## config.mk

```make
export PLATFORM = ihp-sg13g2
export DESIGN_NAME = core_pipe_lsu_rsp
export DESIGN_NICKNAME = d
export VERILOG_FILES = /design/src/rtl/core_pipe_lsu_rsp.sv
export SDC_FILE = /design/constraint.sdc
export NUM_CORES = 1
export LEC_CHECK = 0
export CORE_MARGIN = 20
export CORE_UTILIZATION = 65
export CTS_CLUSTER_SIZE = 8
export DETAILED_ROUTE_END_ITERATION = 7
export DONT_BUFFER_PORTS = 1
export PLACE_DENSITY = 0.85
export SETUP_SLACK_MARGIN = 0.1
export SYNTH_ARGS = -nofsm -noshare
export SYNTH_HDL_FRONTEND = slang
export SYNTH_SLANG_ARGS = --single-unit
```

## constraint.sdc

```tcl
create_clock -name g_clk -period 1.85 [get_ports g_clk]
set_input_delay 0.37 -clock g_clk [delete_from_list [all_inputs] [get_ports g_clk]]
set_output_delay 0.37 -clock g_clk [all_outputs]
set_load 0.01 [all_outputs]
```

## src/rtl/core_pipe_lsu_rsp.sv

```systemverilog
// ---------------------------------------------------------------------------
// core_pipe_lsu_rsp
//
// Data-memory response stage that sits directly behind the execute-stage LSU
// request logic. It records the attributes of each granted load/store, picks
// up the fixed-latency memory response one cycle after the grant, aligns and
// extends load data, and holds the result for writeback under a valid/ready
// handshake. Only one transaction may be outstanding at a time.
//
// Optional feature macro: CORE_LSU_RSP_BYPASS_EN
//   When defined, the response is forwarded combinationally to writeback in
//   the cycle it arrives, and the HOLD register is used only if writeback
//   stalls. When undefined, every wb_* output comes straight from a register.
//
// Ports:
//   g_clk, g_resetn       clock, synchronous active-low reset
//   flush                 discard pending and held responses
//   req_sent              request granted this cycle
//   req_load/req_store    kind of the granted request
//   req_double/word/half/byte  access size (one-hot)
//   req_sext              sign-extend load data
//   req_addr_lo           addr[2:0] of the granted request
//   dmem_err/dmem_rdata   memory response, valid the cycle after grant
//   rsp_can_issue         LSU may have a request granted this cycle
//   wb_valid/wb_ready     writeback handshake
//   wb_load/wb_err        attributes of the presented response
//   wb_rdata              aligned, extended load data (0 for stores)
//
// XLEN and MEM_DATA_W must both be 64: the 3-bit byte offset spans exactly
// one 64-bit memory word.
// ---------------------------------------------------------------------------
module core_pipe_lsu_rsp #(
   parameter int XLEN       = 64,
   parameter int MEM_DATA_W = 64
) (
   input  logic                  g_clk,
   input  logic                  g_resetn,
   input  logic                  flush,
   input  logic                  req_sent,
   input  logic                  req_load,
   input  logic                  req_store,
   input  logic                  req_double,
   input  logic                  req_word,
   input  logic                  req_half,
   input  logic                  req_byte,
   input  logic                  req_sext,
   input  logic [2:0]            req_addr_lo,
   input  logic                  dmem_err,
   input  logic [MEM_DATA_W-1:0] dmem_rdata,
   output logic                  rsp_can_issue,
   output logic                  wb_valid,
   input  logic                  wb_ready,
   output logic                  wb_load,
   output logic                  wb_err,
   output logic [XLEN-1:0]       wb_rdata
);

   typedef enum logic [1:0] {
      ST_IDLE,
      ST_WAIT,
      ST_HOLD,
      ST_DROP
   } state_t;

   state_t state_q, state_d;

   logic           load_q, store_q, sext_q;
   logic           dbl_q, word_q, half_q, byte_q;
   logic [2:0]     addr_q;

   logic           wb_valid_q, wb_load_q, wb_err_q;
   logic [XLEN-1:0] wb_rdata_q;

   logic [MEM_DATA_W-1:0] shifted;
   logic [XLEN-1:0]       aligned;
   logic [XLEN-1:0]       respData;
   logic                  liveRsp;

   // The LSU may issue whenever no unflushed response is due this cycle and
   // any held result is leaving. DROP is free because its response (if any)
   // is thrown away.
   assign rsp_can_issue = (state_q == ST_IDLE) ||
                          ((state_q == ST_HOLD) && wb_ready) ||
                          (state_q == ST_DROP);

   // A live response is one arriving in WAIT that is not being flushed.
   assign liveRsp = (state_q == ST_WAIT) && !flush;

   // Move the addressed byte lane down to bit 0, then select the field for
   // the captured size and extend it. A request flagged as both load and
   // store is treated as a store, so it never returns data.
   always_comb begin
      shifted  = dmem_rdata >> {addr_q, 3'b000};
      aligned  = '0;
      if (dbl_q) begin
         aligned = shifted[XLEN-1:0];
      end else if (word_q) begin
         aligned = {{(XLEN-32){sext_q & shifted[31]}}, shifted[31:0]};
      end else if (half_q) begin
         aligned = {{(XLEN-16){sext_q & shifted[15]}}, shifted[15:0]};
      end else if (byte_q) begin
         aligned = {{(XLEN-8){sext_q & shifted[7]}}, shifted[7:0]};
      end
      respData = (load_q && !store_q) ? aligned : '0;
   end

   // Next-state selection. Flush wins over everything; a grant that
   // coincides with a flush still produces a response one cycle later, so it
   // is steered into DROP where that response is ignored.
   always_comb begin
      state_d = state_q;
      case (state_q)
         ST_IDLE: begin
            if (req_sent) state_d = flush ? ST_DROP : ST_WAIT;
         end
         ST_WAIT: begin
            if (flush) begin
               state_d = ST_DROP;
            end else begin
`ifdef CORE_LSU_RSP_BYPASS_EN
               state_d = wb_ready ? ST_IDLE : ST_HOLD;
`else
               state_d = ST_HOLD;
`endif
            end
         end
         ST_HOLD: begin
            if (flush) begin
               state_d = req_sent ? ST_DROP : ST_IDLE;
            end else if (wb_ready) begin
               state_d = req_sent ? ST_WAIT : ST_IDLE;
            end
         end
         ST_DROP: begin
            if (req_sent) state_d = flush ? ST_DROP : ST_WAIT;
            else          state_d = ST_IDLE;
         end
         default: state_d = ST_IDLE;
      endcase
   end

   // State, request attributes and the writeback register. The result
   // register is only loaded in WAIT, so it stays stable throughout HOLD.
   always_ff @(posedge g_clk) begin
      if (!g_resetn) begin
         state_q    <= ST_IDLE;
         load_q     <= 1'b0;
         store_q    <= 1'b0;
         sext_q     <= 1'b0;
         dbl_q      <= 1'b0;
         word_q     <= 1'b0;
         half_q     <= 1'b0;
         byte_q     <= 1'b0;
         addr_q     <= 3'b000;
         wb_valid_q <= 1'b0;
         wb_load_q  <= 1'b0;
         wb_err_q   <= 1'b0;
         wb_rdata_q <= '0;
      end else begin
         state_q    <= state_d;
         wb_valid_q <= (state_d == ST_HOLD);
         if (req_sent) begin
            load_q  <= req_load;
            store_q <= req_store;
            sext_q  <= req_sext;
            dbl_q   <= req_double;
            word_q  <= req_word;
            half_q  <= req_half;
            byte_q  <= req_byte;
            addr_q  <= req_addr_lo;
         end
         if (state_q == ST_WAIT) begin
            wb_rdata_q <= respData;
            wb_err_q   <= dmem_err;
            wb_load_q  <= load_q;
         end
      end
   end

   // Writeback outputs: registered copy, or the live response when bypass
   // forwarding is built in.
`ifdef CORE_LSU_RSP_BYPASS_EN
   assign wb_valid = wb_valid_q | liveRsp;
   assign wb_load  = liveRsp ? load_q   : wb_load_q;
   assign wb_err   = liveRsp ? dmem_err : wb_err_q;
   assign wb_rdata = liveRsp ? respData : wb_rdata_q;
`else
   logic unusedLive;
   assign unusedLive = liveRsp;
   assign wb_valid   = wb_valid_q;
   assign wb_load    = wb_load_q;
   assign wb_err     = wb_err_q;
   assign wb_rdata   = wb_rdata_q;
`endif

endmodule

```

* Yosys cells after proc, flatten, opt, wreduce, memory -nomap -nowiden
Cells that the tools add are included.
** Storage, ports and cells
- Flip-flop bits (word level) :: 79
- Logic and storage cells :: 41
- Output and inout port bits :: 68
** Operators by class
- Shifts and indexed selects :: 1
- Equality and inequality tests :: 4
- Multiplexer cells :: 14
- Bitwise gates (word level) :: 3
- Reduce and logical (&&, ||, !) cells :: 6
** Operators by type and width (number)
- $mux 64 :: 5
- $shr 64x6->64 :: 1
- $mux 2 :: 6
- $pmux 2 s4 :: 1
- $eq 2x2->1 const B :: 3
- $and 1x1->1 :: 3
- $eq 2x1->1 const B :: 1
- $logic_and 1x1->1 :: 2
- $logic_not 2->1 :: 1
- $logic_or 1x1->1 :: 2
- $mux 1 :: 2
- $logic_not 1->1 :: 1

* Depth between registers and ports, before layout
Gate-level depths: netlist (run 1).
- Depth in word-level cells :: 7
- Mapped depth :: 10
- Mapped depth without buffers :: 5

* Worst setup path after synthesis (run 1)
Ideal clock, no wire load.
- Kind :: input to register
- Start point :: input port dmem_rdata[47]
- End point :: register wb_rdata_q[32] (netlist: wb_rdata[32])
- Arrival :: 1.151 ns
- Setup slack :: 0.576 ns
- Path buffers :: 3
- Data required time :: 1.727 ns
- Setup time :: 0.123 ns
- Stages :: 8
- Path through :: mux2_2 > nor2_2 > nor3_2 > buf_8 > a221oi_1 > buf_8 > buf_16 > a21oi_2
** Between the ends
- Word-level cells in the longest chain between the ends :: 7
** RTL lines
- start, declared :: RTL line 49 : input logic [MEM_DATA_W-1:0] dmem_rdata,
- $shr 64x6->64 * :: RTL line 93 : shifted = dmem_rdata >> {addr_q, 3'b000};
- $and 1x1->1 :: RTL line 102 : aligned = {{(XLEN-8){sext_q & shifted[7]}}, shifted[7:0]};
- $mux 64 :: RTL line 101 : end else if (byte_q) begin
- $mux 64 :: RTL line 99 : end else if (half_q) begin
- $mux 64 * :: RTL line 97 : end else if (word_q) begin
- $mux 64 * :: RTL line 95 : if (dbl_q) begin
- $mux 64 * :: RTL line 104 : respData = (load_q && !store_q) ? aligned : '0;
- end signal, assigned :: RTL line 173 : wb_rdata_q <= respData;
- end, declared :: RTL line 72 : logic [XLEN-1:0] wb_rdata_q;
Mark *: on every way between the ends. The rest lies on a longest branch, timed or not.
A chain may end at the register's enable or synchronous reset.

* Worst setup path after layout (run 1)
- Start point :: register addr_q[1]
- End point :: register wb_rdata_q[10] (netlist: wb_rdata[10])
** Between the ends
- Word-level cells in the longest chain between the ends :: 7
** RTL lines
- start, declared :: RTL line 69 : logic [2:0] addr_q;
- start signal, assigned :: RTL line 170 : addr_q <= req_addr_lo;
- $shr 64x6->64 * :: RTL line 93
- $and 1x1->1 :: RTL line 102
- $mux 64 :: RTL line 101
- $mux 64 :: RTL line 99
- $mux 64 :: RTL line 97
- $mux 64 * :: RTL line 95
- $mux 64 * :: RTL line 104
Marked as above.

==> out/qor.yml, run 1 <==
placed_design:
  hpwl_um: 21400
  dp_slack_ns: 0.168
  place.gp.congestion: 0.571
  portBuffers: 0
  dp_cells: 721
setup_path:
  cp.required_ns: 2.04
  critical_path_buf_inv_count: 5
  critPathTopFamily: "buffers and inverters"
  cp-end-kind: "register"
  path_max_fanout: 8
  arrival_ns: 1.86
  start_kind: "register"
  worstPathCellList: "buf_2 -> buf_1 -> buf_8 -> buf_4 -> buf_2 -> mux2_1 -> nor2_1 -> nor4_1 -> a221oi_1 -> nor3_1"
  crit_top_cell: "buf_2"
  max_stage_delay_ns: 0.24
  critical_path_class: "register to register"
  crit_slowest_cell: "dfrbpq_2"
final_layout:
  final_cells: 739
  largest_reg_flops: 64
  area_growth_syn_to_layout_pct: 7.92
  diodes: 0
  drive_above_1_share: 0.0947
  fin_nets: 820
yosys:
  synth_seq_area_share: 0.374
  yosys_warnings: 1
  avgSynthCellArea_um2: 16.5
  syn_area_um2: 10300
  synth_ff_type: "dfrbpq_1"
  yosysTopAreaCell: "dfrbpq_1"
  yosysTopAreaCellShare: 0.374
  synthCells: 625
  synth.top_cells.by_area: "dfrbpq_1 (37%), mux2_1 (16%), a21oi_1 (6.2%), o21ai_1 (5.6%), a21oi_2 (4.2%)"
  ys_ff_latch: 79
  synth_cell_types: 33
global_route:
  grt_usage: 0.125
  antenna_found_initial: 0
  grt_overflow: 0
  grt_pass1_wl_um: 38700
  grt_pass1_vias: 5079
  grt_start_max_net_pins: 38
drt:
  wl_metal3_um: 11400
  wl_metal4_um: 1810
  vias_per_cell: 7.17
  drt-pass1-iter-count: 5
  routed_wl_um: 25900
  metal2_length_um: 12600
  vias: 5301
  drc: 0
  ant_nets: 0
  routedWlPerCell_um: 35.1
  drt_iter0_markers: 422
floorplan:
  rows: 32
  fp.dieW_um: 166
  io_pins: 148
  taps: 0
  core_um2: 15200
  die_y_um: 166
  die_area_um2: 27600
  start_util: 0.680
sta:
  drv_fanout: 1
  relSlewSlack: 0.792
  fin_tns_setup_ns: 0
  finalClockSkew_ns: 0.00743
  fin_hold_ws_ns: 0.0894
  setup_viol: 0
  finalCritPeriodShare: 0.898
  setup_ws_ns: 0.188
  fmax_mhz: 602
  fin_crit_ns: 1.66
  drv_slew: 0
  hold_viol: 0
  worst_pin_slew_ns: 0.521
  rsz0062_at_grt: "false"
run:
  maxCapViolCount: 0
pwr:
  leakage_nw: 316
  powerDensity_nw_per_um2: 355
  ir_drop_uv: 5070
clock_network:
  post-cts-setup-buffers: 0
  cts.clk_slew.worst_paths_ns: 0.03
  clock_path_buffers: 2
  htree_levels: 4
  cts_root_buf: "buf_4"
  cts_tree: "done"
  clk_latency_ns: 0.34
  cts.sinks: 79
  cts_made_buffers: 17
outcome:
  violations: "max-fanout violations"
  status: "finished, violations left"
min_path:
  hp-class: "input pin to register"
## timing repair
item,CTS,global route
hold buffers,0,0
setup endpoints to repair,0,34
gates resized for setup,0,2
## where the power goes
group,internal [W],switching [W]
logic,0.000221,0.000282
clock network,0.000653,0.000451
registers,0.00234,0.0000168
## final timing paths
path,start,end,slack [ns],cells past startpoint
setup / recovery,addr_q[1]$_SDFFE_PN0P_,wb_rdata[10]$_SDFFE_PN0P_,0.19,10
hold / removal,flush,wb_valid$_SDFF_PN0_,0.09,1
setup reg to reg,addr_q[1]$_SDFFE_PN0P_,wb_rdata[10]$_SDFFE_PN0P_,0.19,10
hold reg to reg,load_q$_SDFFE_PN0P_,wb_load$_SDFFE_PN0P_,0.30,2
## area by class of cell
cell class / count / area [um2]
Clock inverter: 1 / 5.44
Fill cell: 680 / 4060
Timing Repair Buffer: 75 / 626
Sequential cell: 79 / 3870
Inverter: 3 / 18.1
Tie cell: 79 / 573
Clock buffer: 17 / 392
Multi-Input combinational cell: 485 / 5670
## synthesized netlist by cell type (6+ instances only)
master,count
buf_4,6
buf_2,16
a22oi_1,23
a21oi_2,30
buf_8,6
dfrbpq_1,79
nand2_1,43
a21oi_1,71
mux4_1,8
nor4_1,7
o21ai_1,64
nor3_1,8
mux2_1,91
and2_1,36
a21o_1,8
nor2_1,36
a221oi_1,10
buf_1,24
nand2b_1,14
nor2b_1,19
## per-stage QoR
| stage | instance area (um2) | total power [W] | utilization |
|---|---|---|---|
| 2_1_floorplan | 10900 | 0.00279 | - |
| 3_3_place_gp | 10800 | 0.00285 | 0.707 |
| 3_5_place_dp | 10800 | 0.00286 | 0.707 |
| 4_1_cts | 11200 | 0.00396 | 0.733 |
| 5_1_grt | 11200 | 0.00408 | 0.733 |
| 6_report | 11200 | 0.00396 | 0.733 |
## cell families after synthesis
family                 Yosys count  share of synthesized area
muxes                          100                      0.191
and+or+nand+nor                179                      0.148
DFF                             79                      0.374
buffers and inverters           60                     0.0767
AOI/OAI and AO/OA              206                      0.209
other                            1                   0.000702
## cells in the final DEF, fill, tap and decap left out
master	count
nand3_1	2
a22oi_1	23
nor3_1	8
inv_2	1
nand3b_1	2
a21o_1	8
mux2_1	90
o21ai_1	64
mux2_2	2
nand2b_1	14
dfrbpq_2	1
or2_1	2
tiehi	79
buf_1	65
and2_1	36
nor2_1	36
a221oi_1	10
mux4_1	8
nand2_2	1
buf_4	2
a21oi_1	71
nor3_2	2
nor2_2	5
inv_1	3
dfrbpq_1	78
buf_8	20
or3_1	1
a21oi_2	30
nand2_1	43
nor2b_1	19
nor4_1	7
buf_2	5
nor2b_2	1
## layer usage
metal,track usage,share of wire
Metal2,0.319,0.49
Metal4,0.00585,0.070
Metal3,0.192,0.44
Metal5,0,0.0015
Power figures use the tool's default switching activity.
==> run 2, diff against run 1 <==
--- a/config.mk
+++ b/config.mk
@@ -5,12 +5,14 @@
 export SDC_FILE = /design/constraint.sdc
 export NUM_CORES = 1
 export LEC_CHECK = 0
+export CELL_PAD_IN_SITES_DETAIL_PLACEMENT = 1
+export CELL_PAD_IN_SITES_GLOBAL_PLACEMENT = 1
 export CORE_MARGIN = 20
-export CORE_UTILIZATION = 65
+export CORE_UTILIZATION = 54
 export CTS_CLUSTER_SIZE = 8
 export DETAILED_ROUTE_END_ITERATION = 7
 export DONT_BUFFER_PORTS = 1
-export PLACE_DENSITY = 0.85
+export PLACE_DENSITY = 0.89
 export SETUP_SLACK_MARGIN = 0.1
 export SYNTH_ARGS = -nofsm -noshare
 export SYNTH_HDL_FRONTEND = slang
==> out/qor.yml, run 2 (synthesis results as in run 1) <==
global_route:
  grt_pass1_vias: 5203  # was 5,079
  grt_util_metal4: 0.00416  # was 0.00585
  grt_overflow: 0  # unchanged
  use_metal3: 0.183  # was 0.192
  grt_usage: 0.122  # was 0.125
  grt.busiest_layer: "Metal2"  # unchanged
  use_metal2: 0.316  # was 0.319
  antenna_found_initial: 0  # unchanged
  grt_pass1_wl_um: 42200  # was 38,700 um
  grt_start_max_net_pins: 38  # unchanged
setup_path:
  max_stage_delay_ns: 0.26  # was 0.24 ns
  path_max_fanout: 8  # unchanged
  crit_top_cell: "buf_2"  # unchanged
  critical_path_buf_inv_count: 4  # was 5
  cp.required_ns: 2.06  # was 2.04 ns
  reg2regPathDepth: 9  # was 10
  worstPathCellList: "buf_2 -> nand2_2 -> nor2_2 -> nor3_2 -> a221oi_1 -> buf_8 -> buf_1 -> buf_2 -> a21oi_2"  # was buf_2 -> buf_1 -> buf_8 -> buf_4 -> buf_2 -> mux2_1 -> nor2_1 -> nor4_1 -> a221oi_1 -> nor3_1
  r2r-start: "addr_q[0]$_SDFFE_PN0P_"  # was addr_q[1]$_SDFFE_PN0P_
  critPathTopFamily: "buffers and inverters"  # unchanged
  arrival_ns: 1.84  # was 1.86 ns
  r2r_end: "wb_rdata[48]$_SDFFE_PN0P_"  # was wb_rdata[10]$_SDFFE_PN0P_
  critical_path_class: "register to register"  # unchanged
  start_kind: "register"  # unchanged
  crit_slowest_cell: "dfrbpq_1"  # was dfrbpq_2
  cp-end-kind: "register"  # unchanged
  rrSetupSlack_ns: 0.22  # was 0.19 ns
  cp.depth: 9  # was 10
placed_design:
  dp_slack_ns: 0.101  # was 0.168 ns
  dp_cells: 717  # was 721
  hpwl_um: 23600  # was 21,400 um
  place.gp.congestion: 0.565  # was 0.571
  portBuffers: 0  # unchanged
drt:
  vias: 5324  # was 5,301
  wl_metal4_um: 1740  # was 1810 um
  vias_per_cell: 7.24  # was 7.17
  drt-pass1-iter-count: 5  # unchanged
  routed_wl_um: 29000  # was 25,900 um
  metal2_length_um: 14600  # was 12,600 um
  ant_nets: 0  # unchanged
  routedWlPerCell_um: 39.4  # was 35.1 um
  drc: 0  # unchanged
  wl_metal3_um: 12600  # was 11,400 um
  drt_iter0_markers: 441  # was 422
min_path:
  hold_end: "wb_valid$_SDFF_PN0_"  # unchanged
  whs_path_depth: 1  # unchanged
  holdCritStartpoint: "flush"  # unchanged
  hp-class: "input pin to register"  # unchanged
sta:
  rsz0062_at_grt: "false"  # unchanged
  setup_viol: 0  # unchanged
  worst_pin_slew_ns: 0.449  # was 0.521 ns
  setup_ws_ns: 0.217  # was 0.188 ns
  drv_fanout: 1  # unchanged
  drv_slew: 0  # unchanged
  finalCritPeriodShare: 0.883  # was 0.898
  fin_crit_ns: 1.63  # was 1.66 ns
  relSlewSlack: 0.821  # was 0.792
  fmax_mhz: 612  # was 602 MHz
  hold_viol: 0  # unchanged
  fin_tns_setup_ns: 0  # unchanged
  fin_hold_ws_ns: 0.0926  # was 0.0894 ns
  finalClockSkew_ns: 0.00482  # was 0.00743 ns
pwr:
  internal_power_w: 0.00321  # about the same
  p_seq_frac: 0.592  # was 0.594
  leakage_nw: 422  # was 316 nW
  switching_share: 0.194  # was 0.189
  pwr-share-clk: 0.280  # was 0.279
  ir_drop_uv: 5610  # was 5070 uV
  pwr-share-comb: 0.127  # about the same
  switchingPower_w: 0.000774  # was 0.000750 W
  powerDensity_nw_per_um2: 359  # was 355 nW/um2
final_layout:
  diodes: 0  # unchanged
  fin_nets: 816  # was 820
  final_common_cell: "mux2_1"  # unchanged
  area_growth_syn_to_layout_pct: 7.20  # was 7.92%
  final_cell_mix: "mux2_1 (91), tiehi (79), dfrbpq_1 (78), a21oi_1 (71), o21ai_1 (64)"  # was mux2_1 (90), tiehi (79), dfrbpq_1 (78), a21oi_1 (71), buf_1 (65)
  final_cells: 735  # was 739
  drive_above_1_share: 0.0980  # was 0.0947
  utilization: 0.608  # was 0.733
  largest_reg_flops: 64  # unchanged
outcome:
  violations: "max-fanout violations"  # unchanged
  status: "finished, violations left"  # unchanged
floorplan:
  io_pins: 148  # unchanged
  rows: 35  # was 32
  die_area_um2: 31800  # was 27,600 um2
  taps: 0  # unchanged
  fp.dieW_um: 178  # was 166 um
  core_um2: 18200  # was 15,200 um2
  die_y_um: 178  # was 166 um
  start_util: 0.567  # was 0.680
clock_network:
  cts_hold_buf: 0  # unchanged
  clock_path_buffers: 2  # unchanged
  cts.clk_slew.worst_paths_ns: 0.03  # about the same
  cts_made_buffers: 17  # unchanged
  cts_tree: "done"  # unchanged
  clk_latency_ns: 0.33  # was 0.34 ns
  cts.sinks: 79  # unchanged
  cts_root_buf: "buf_4"  # unchanged
  htree_levels: 4  # unchanged
  post-cts-setup-buffers: 0  # unchanged
run:
  maxCapViolCount: 0  # unchanged
-- run 2: changes by cell type in the layout (fill, tap and decap cells not counted) --
cell and delta:
buf_8 -3, mux2_2 -1, buf_2 +7, buf_1 -7
buf_4 -1, mux2_1 +1
-- run 2: worst max-delay path by stage --
stage / end / slack, ns / startpoint
floorplan: wb_rdata[32]$_SDFFE_PN0P_ / 0.58 / dmem_rdata[47]
global placement: wb_rdata[5]$_SDFFE_PN0P_ / 0.25 / addr_q[1]$_SDFFE_PN0P_
detailed placement: wb_rdata[14]$_SDFFE_PN0P_ / 0.10 / addr_q[1]$_SDFFE_PN0P_
CTS: wb_rdata[14]$_SDFFE_PN0P_ / 0.15 / addr_q[1]$_SDFFE_PN0P_
global route: wb_rdata[48]$_SDFFE_PN0P_ / 0.1 / addr_q[1]$_SDFFE_PN0P_
finish: wb_rdata[48]$_SDFFE_PN0P_ / 0.22 / addr_q[0]$_SDFFE_PN0P_
-- run 2: power groups by stage --
| stage | clock [W] | sequential [W] | combinational, W |
|---|---|---|---|
| after CTS | 0.00114 | 0.00236 | 0.000492 |
| after global routing | 0.00120 | 0.00236 | 0.000544 |
| after global placement | 0 | 0.00238 | 0.000467 |
| after detailed placement | 0 | 0.00238 | 0.000487 |
| after floorplan | 0 | 0.00237 | 0.000418 |
| final | 0.00112 | 0.00236 | 0.000507 |
-- run 2: cell type report --
cell class	count	area (um2)
fillers	1221	7150
tie cells	79	573
inverters	3	18.1
flip-flops and latches	79	3870
clock inverters	1	5.44
multi-input cells	485	5670
clock buffers	17	392
repair buffers	71	553
-- run 2: layer usage --
metal   share of wire  vias to the layer above
Metal1              -                     2461
Metal2           0.50                     2611
Metal3           0.43                      246
Metal4          0.060                        6
Metal5         0.0019                        -
-- run 2: what timing repair did --
item	in CTS	in global routing
resized for setup	2	7
pin swaps	0	1
endpoints found under the hold margin	0	0
cloned	0	0
setup endpoints to repair	4	38
-- run 2: stage by stage --
| step | power, W | cell area, um2 |
|---|---|---|
| detailed placement | 0.00287 | 10700 |
| finish | 0.00398 | 11100 |
| CTS | 0.00399 | 11100 |
| global placement | 0.00285 | 10700 |
| global route | 0.00410 | 11100 |
| floorplan | 0.00279 | 10900 |
==> run 3, diff against run 2 <==
--- a/config.mk
+++ b/config.mk
@@ -7,8 +7,9 @@
 export LEC_CHECK = 0
 export CELL_PAD_IN_SITES_DETAIL_PLACEMENT = 1
 export CELL_PAD_IN_SITES_GLOBAL_PLACEMENT = 1
-export CORE_MARGIN = 20
+export CORE_MARGIN = 22
 export CORE_UTILIZATION = 54
+export CTS_BUF_LIST = sg13g2_buf_16
 export CTS_CLUSTER_SIZE = 8
 export DETAILED_ROUTE_END_ITERATION = 7
 export DONT_BUFFER_PORTS = 1
==> out/qor.yml, run 3 (synthesis results as in run 1) <==
outcome:
  status: "finished, violations left"  # unchanged
  violations: "max-fanout violations"  # unchanged
setup_path:
  critPathTopFamily: "buffers and inverters"  # unchanged
  cp.required_ns: 1.92  # was 2.06 ns
  critical_path_class: "register to register"  # unchanged
  r2r-start: "addr_q[1]$_SDFFE_PN0P_"  # was addr_q[0]$_SDFFE_PN0P_
  r2r_end: "wb_rdata[12]$_SDFFE_PN0P_"  # was wb_rdata[48]$_SDFFE_PN0P_
  max_stage_delay_ns: 0.25  # was 0.26 ns
  critical_path_buf_inv_count: 3  # was 4
  start_kind: "register"  # unchanged
  cp-end-kind: "register"  # unchanged
  crit_slowest_cell: "dfrbpq_1"  # unchanged
  crit_top_cell: "buf_1"  # was buf_2
  rrSetupSlack_ns: 0.16  # was 0.22 ns
  path_max_fanout: 8  # unchanged
  reg2regPathDepth: 8  # was 9
  worstPathCellList: "buf_1 -> buf_2 -> buf_1 -> mux2_1 -> nor2_1 -> nor4_1 -> a221oi_1 -> nor3_1"  # was buf_2 -> nand2_2 -> nor2_2 -> nor3_2 -> a221oi_1 -> buf_8 -> buf_1 -> buf_2 -> a21oi_2
  arrival_ns: 1.77  # was 1.84 ns
floorplan:
  die_y_um: 182  # was 178 um
  start_util: 0.549  # was 0.567
  taps: 0  # unchanged
  fp.dieW_um: 182  # was 178 um
  rows: 36  # was 35
  die_area_um2: 33300  # was 31,800 um2
  io_pins: 148  # unchanged
  core_um2: 18800  # was 18,200 um2
clock_network:
  cts.clk_slew.worst_paths_ns: 0.02  # was 0.03 ns
  htree_levels: 4  # unchanged
  cts_made_buffers: 17  # unchanged
  clk_latency_ns: 0.22  # was 0.33 ns
  post-cts-setup-buffers: 0  # unchanged
  cts_tree: "done"  # unchanged
  cts_hold_buf: 0  # unchanged
  clock_path_buffers: 2  # unchanged
  cts.sinks: 79  # unchanged
  cts_root_buf: "buf_16"  # was buf_4
placed_design:
  dp_slack_ns: 0.190  # was 0.101 ns
  hpwl_um: 23900  # was 23,600 um
  portBuffers: 0  # unchanged
  place.gp.congestion: 0.558  # was 0.565
drt:
  metal2_length_um: 15000  # was 14,600 um
  wl_metal3_um: 12400  # was 12,600 um
  ant_nets: 0  # unchanged
  vias_per_cell: 7.19  # was 7.24
  vias: 5287  # was 5,324
  routedWlPerCell_um: 40.0  # was 39.4 um
  wl_metal4_um: 2050  # was 1740 um
  routed_wl_um: 29400  # was 29,000 um
  drc: 0  # unchanged
  drt-pass1-iter-count: 5  # unchanged
  drt_iter0_markers: 444  # was 441
min_path:
  holdCritStartpoint: "flush"  # unchanged
  hold_end: "wb_valid$_SDFF_PN0_"  # unchanged
  hp-class: "input pin to register"  # unchanged
  whs_path_depth: 1  # unchanged
sta:
  drv_slew: 0  # unchanged
  drv_fanout: 1  # unchanged
  worst_pin_slew_ns: 0.428  # was 0.449 ns
  setup_ws_ns: 0.155  # was 0.217 ns
  rsz0062_at_grt: "true"  # was false
  relSlewSlack: 0.829  # was 0.821
  fmax_mhz: 590  # was 612 MHz
  fin_crit_ns: 1.69  # was 1.63 ns
  finalClockSkew_ns: 0.00740  # was 0.00482 ns
  hold_viol: 0  # unchanged
  finalCritPeriodShare: 0.916  # was 0.883
  setup_viol: 0  # unchanged
  fin_tns_setup_ns: 0  # unchanged
final_layout:
  area_growth_syn_to_layout_pct: 10.8  # was 7.20%
  seq_area_um2: 3870  # about the same
  final_common_cell: "mux2_1"  # unchanged
  final_cell_mix: "mux2_1 (91), dfrbpq_1 (79), tiehi (79), a21oi_1 (71), o21ai_1 (64)"  # was mux2_1 (91), tiehi (79), dfrbpq_1 (78), a21oi_1 (71), o21ai_1 (64)
  largest_reg_flops: 64  # unchanged
  nFillCells: 1225  # was 1,221
  fin_nets: 816  # unchanged
  drive_above_1_share: 0.0952  # was 0.0980
  multi_input_comb_area_um2: 5670  # about the same
  diodes: 0  # unchanged
pwr:
  powerDensity_nw_per_um2: 417  # was 359 nW/um2
  ir_drop_uv: 17900  # was 5610 uV
  leakage_nw: 450  # was 422 nW
global_route:
  antenna_found_initial: 0  # unchanged
  grt_usage: 0.118  # was 0.122
  grt_pass1_vias: 5291  # was 5,203
  grt_overflow: 0  # unchanged
  grt_pass1_wl_um: 42900  # was 42,200 um
  grt_start_max_net_pins: 38  # unchanged
run:
  maxCapViolCount: 0  # unchanged
run 3: changes by cell type in the layout (fill, tap and decap cells not counted):
cell and change:
buf_1 +2, buf_16 +17, buf_2 -2, buf_8 -17, dfrbpq_1 +1, dfrbpq_2 -1
nand2b_1 -1, nand2b_2 +1
run 3: repair_timing:
action                     CTS  global route
hold endpoints to repair     0             0
setup endpoints to repair    0            36
resized for setup            0             5
run 3: how the worst max path moves through the flow:
stage / startpoint / end / slack [ns] / cells after the start
after floorplan: dmem_rdata[47] / wb_rdata[32]$_SDFFE_PN0P_ / 0.58 / 8
after global placement: addr_q[1]$_SDFFE_PN0P_ / wb_rdata[38]$_SDFFE_PN0P_ / 0.28 / 7
after detailed placement: addr_q[1]$_SDFFE_PN0P_ / wb_rdata[34]$_SDFFE_PN0P_ / 0.19 / 7
after CTS: addr_q[1]$_SDFFE_PN0P_ / wb_rdata[9]$_SDFFE_PN0P_ / 0.16 / 8
after global routing: addr_q[1]$_SDFFE_PN0P_ / wb_rdata[10]$_SDFFE_PN0P_ / 0.07 / 8
final: addr_q[1]$_SDFFE_PN0P_ / wb_rdata[12]$_SDFFE_PN0P_ / 0.16 / 8
run 3: stage by stage:
step           total power [W]  cell area, um2  utilization  hold WS (ns)  cells
3_5_place_dp           0.00287           10700        0.567         0.305    717
5_1_grt                0.00489           11500        0.609         0.185    735
6_report               0.00477           11500        0.609         0.212    735
2_1_floorplan          0.00279           10900            -         0.283    703
4_1_cts                0.00477           11400        0.608         0.190    735
3_3_place_gp           0.00285           10700        0.567         0.300    717
run 3: report_power, final:
part | switching (W) | internal [W] | total (W)
clock network | 0.000574 | 0.00132 | 0.00190
logic | 0.000299 | 0.000213 | 0.000512
registers | 0.0000174 | 0.00234 | 0.00236
total | 0.000891 | 0.00388 | 0.00477
run 3: cell type report:
type,count,share of cell area
Timing Repair Buffer,71,0.0472
Tie cell,79,0.0501
Sequential cell,79,0.338
Inverter,3,0.00158
Multi-Input combinational cell,485,0.495
Clock buffer,17,0.0673
Clock inverter,1,0.000475
run 3: worst register-to-register path: stages, from the launching register on:
cell and delay (ns):
dfrbpq_1 0.25, buf_1 0.19, buf_2 0.18, buf_1 0.21, mux2_1 0.22, nor2_1 0.06, nor4_1 0.23, a221oi_1 0.09
nor3_1 0.12
run 3: routing by layer:
metal	vias to the layer above	part of all wire	global-route usage
Metal2	2556	0.51	0.297
Metal4	4	0.070	0.0140
Metal1	2465	-	-
Metal5	-	0.0010	0
Metal3	262	0.42	0.176
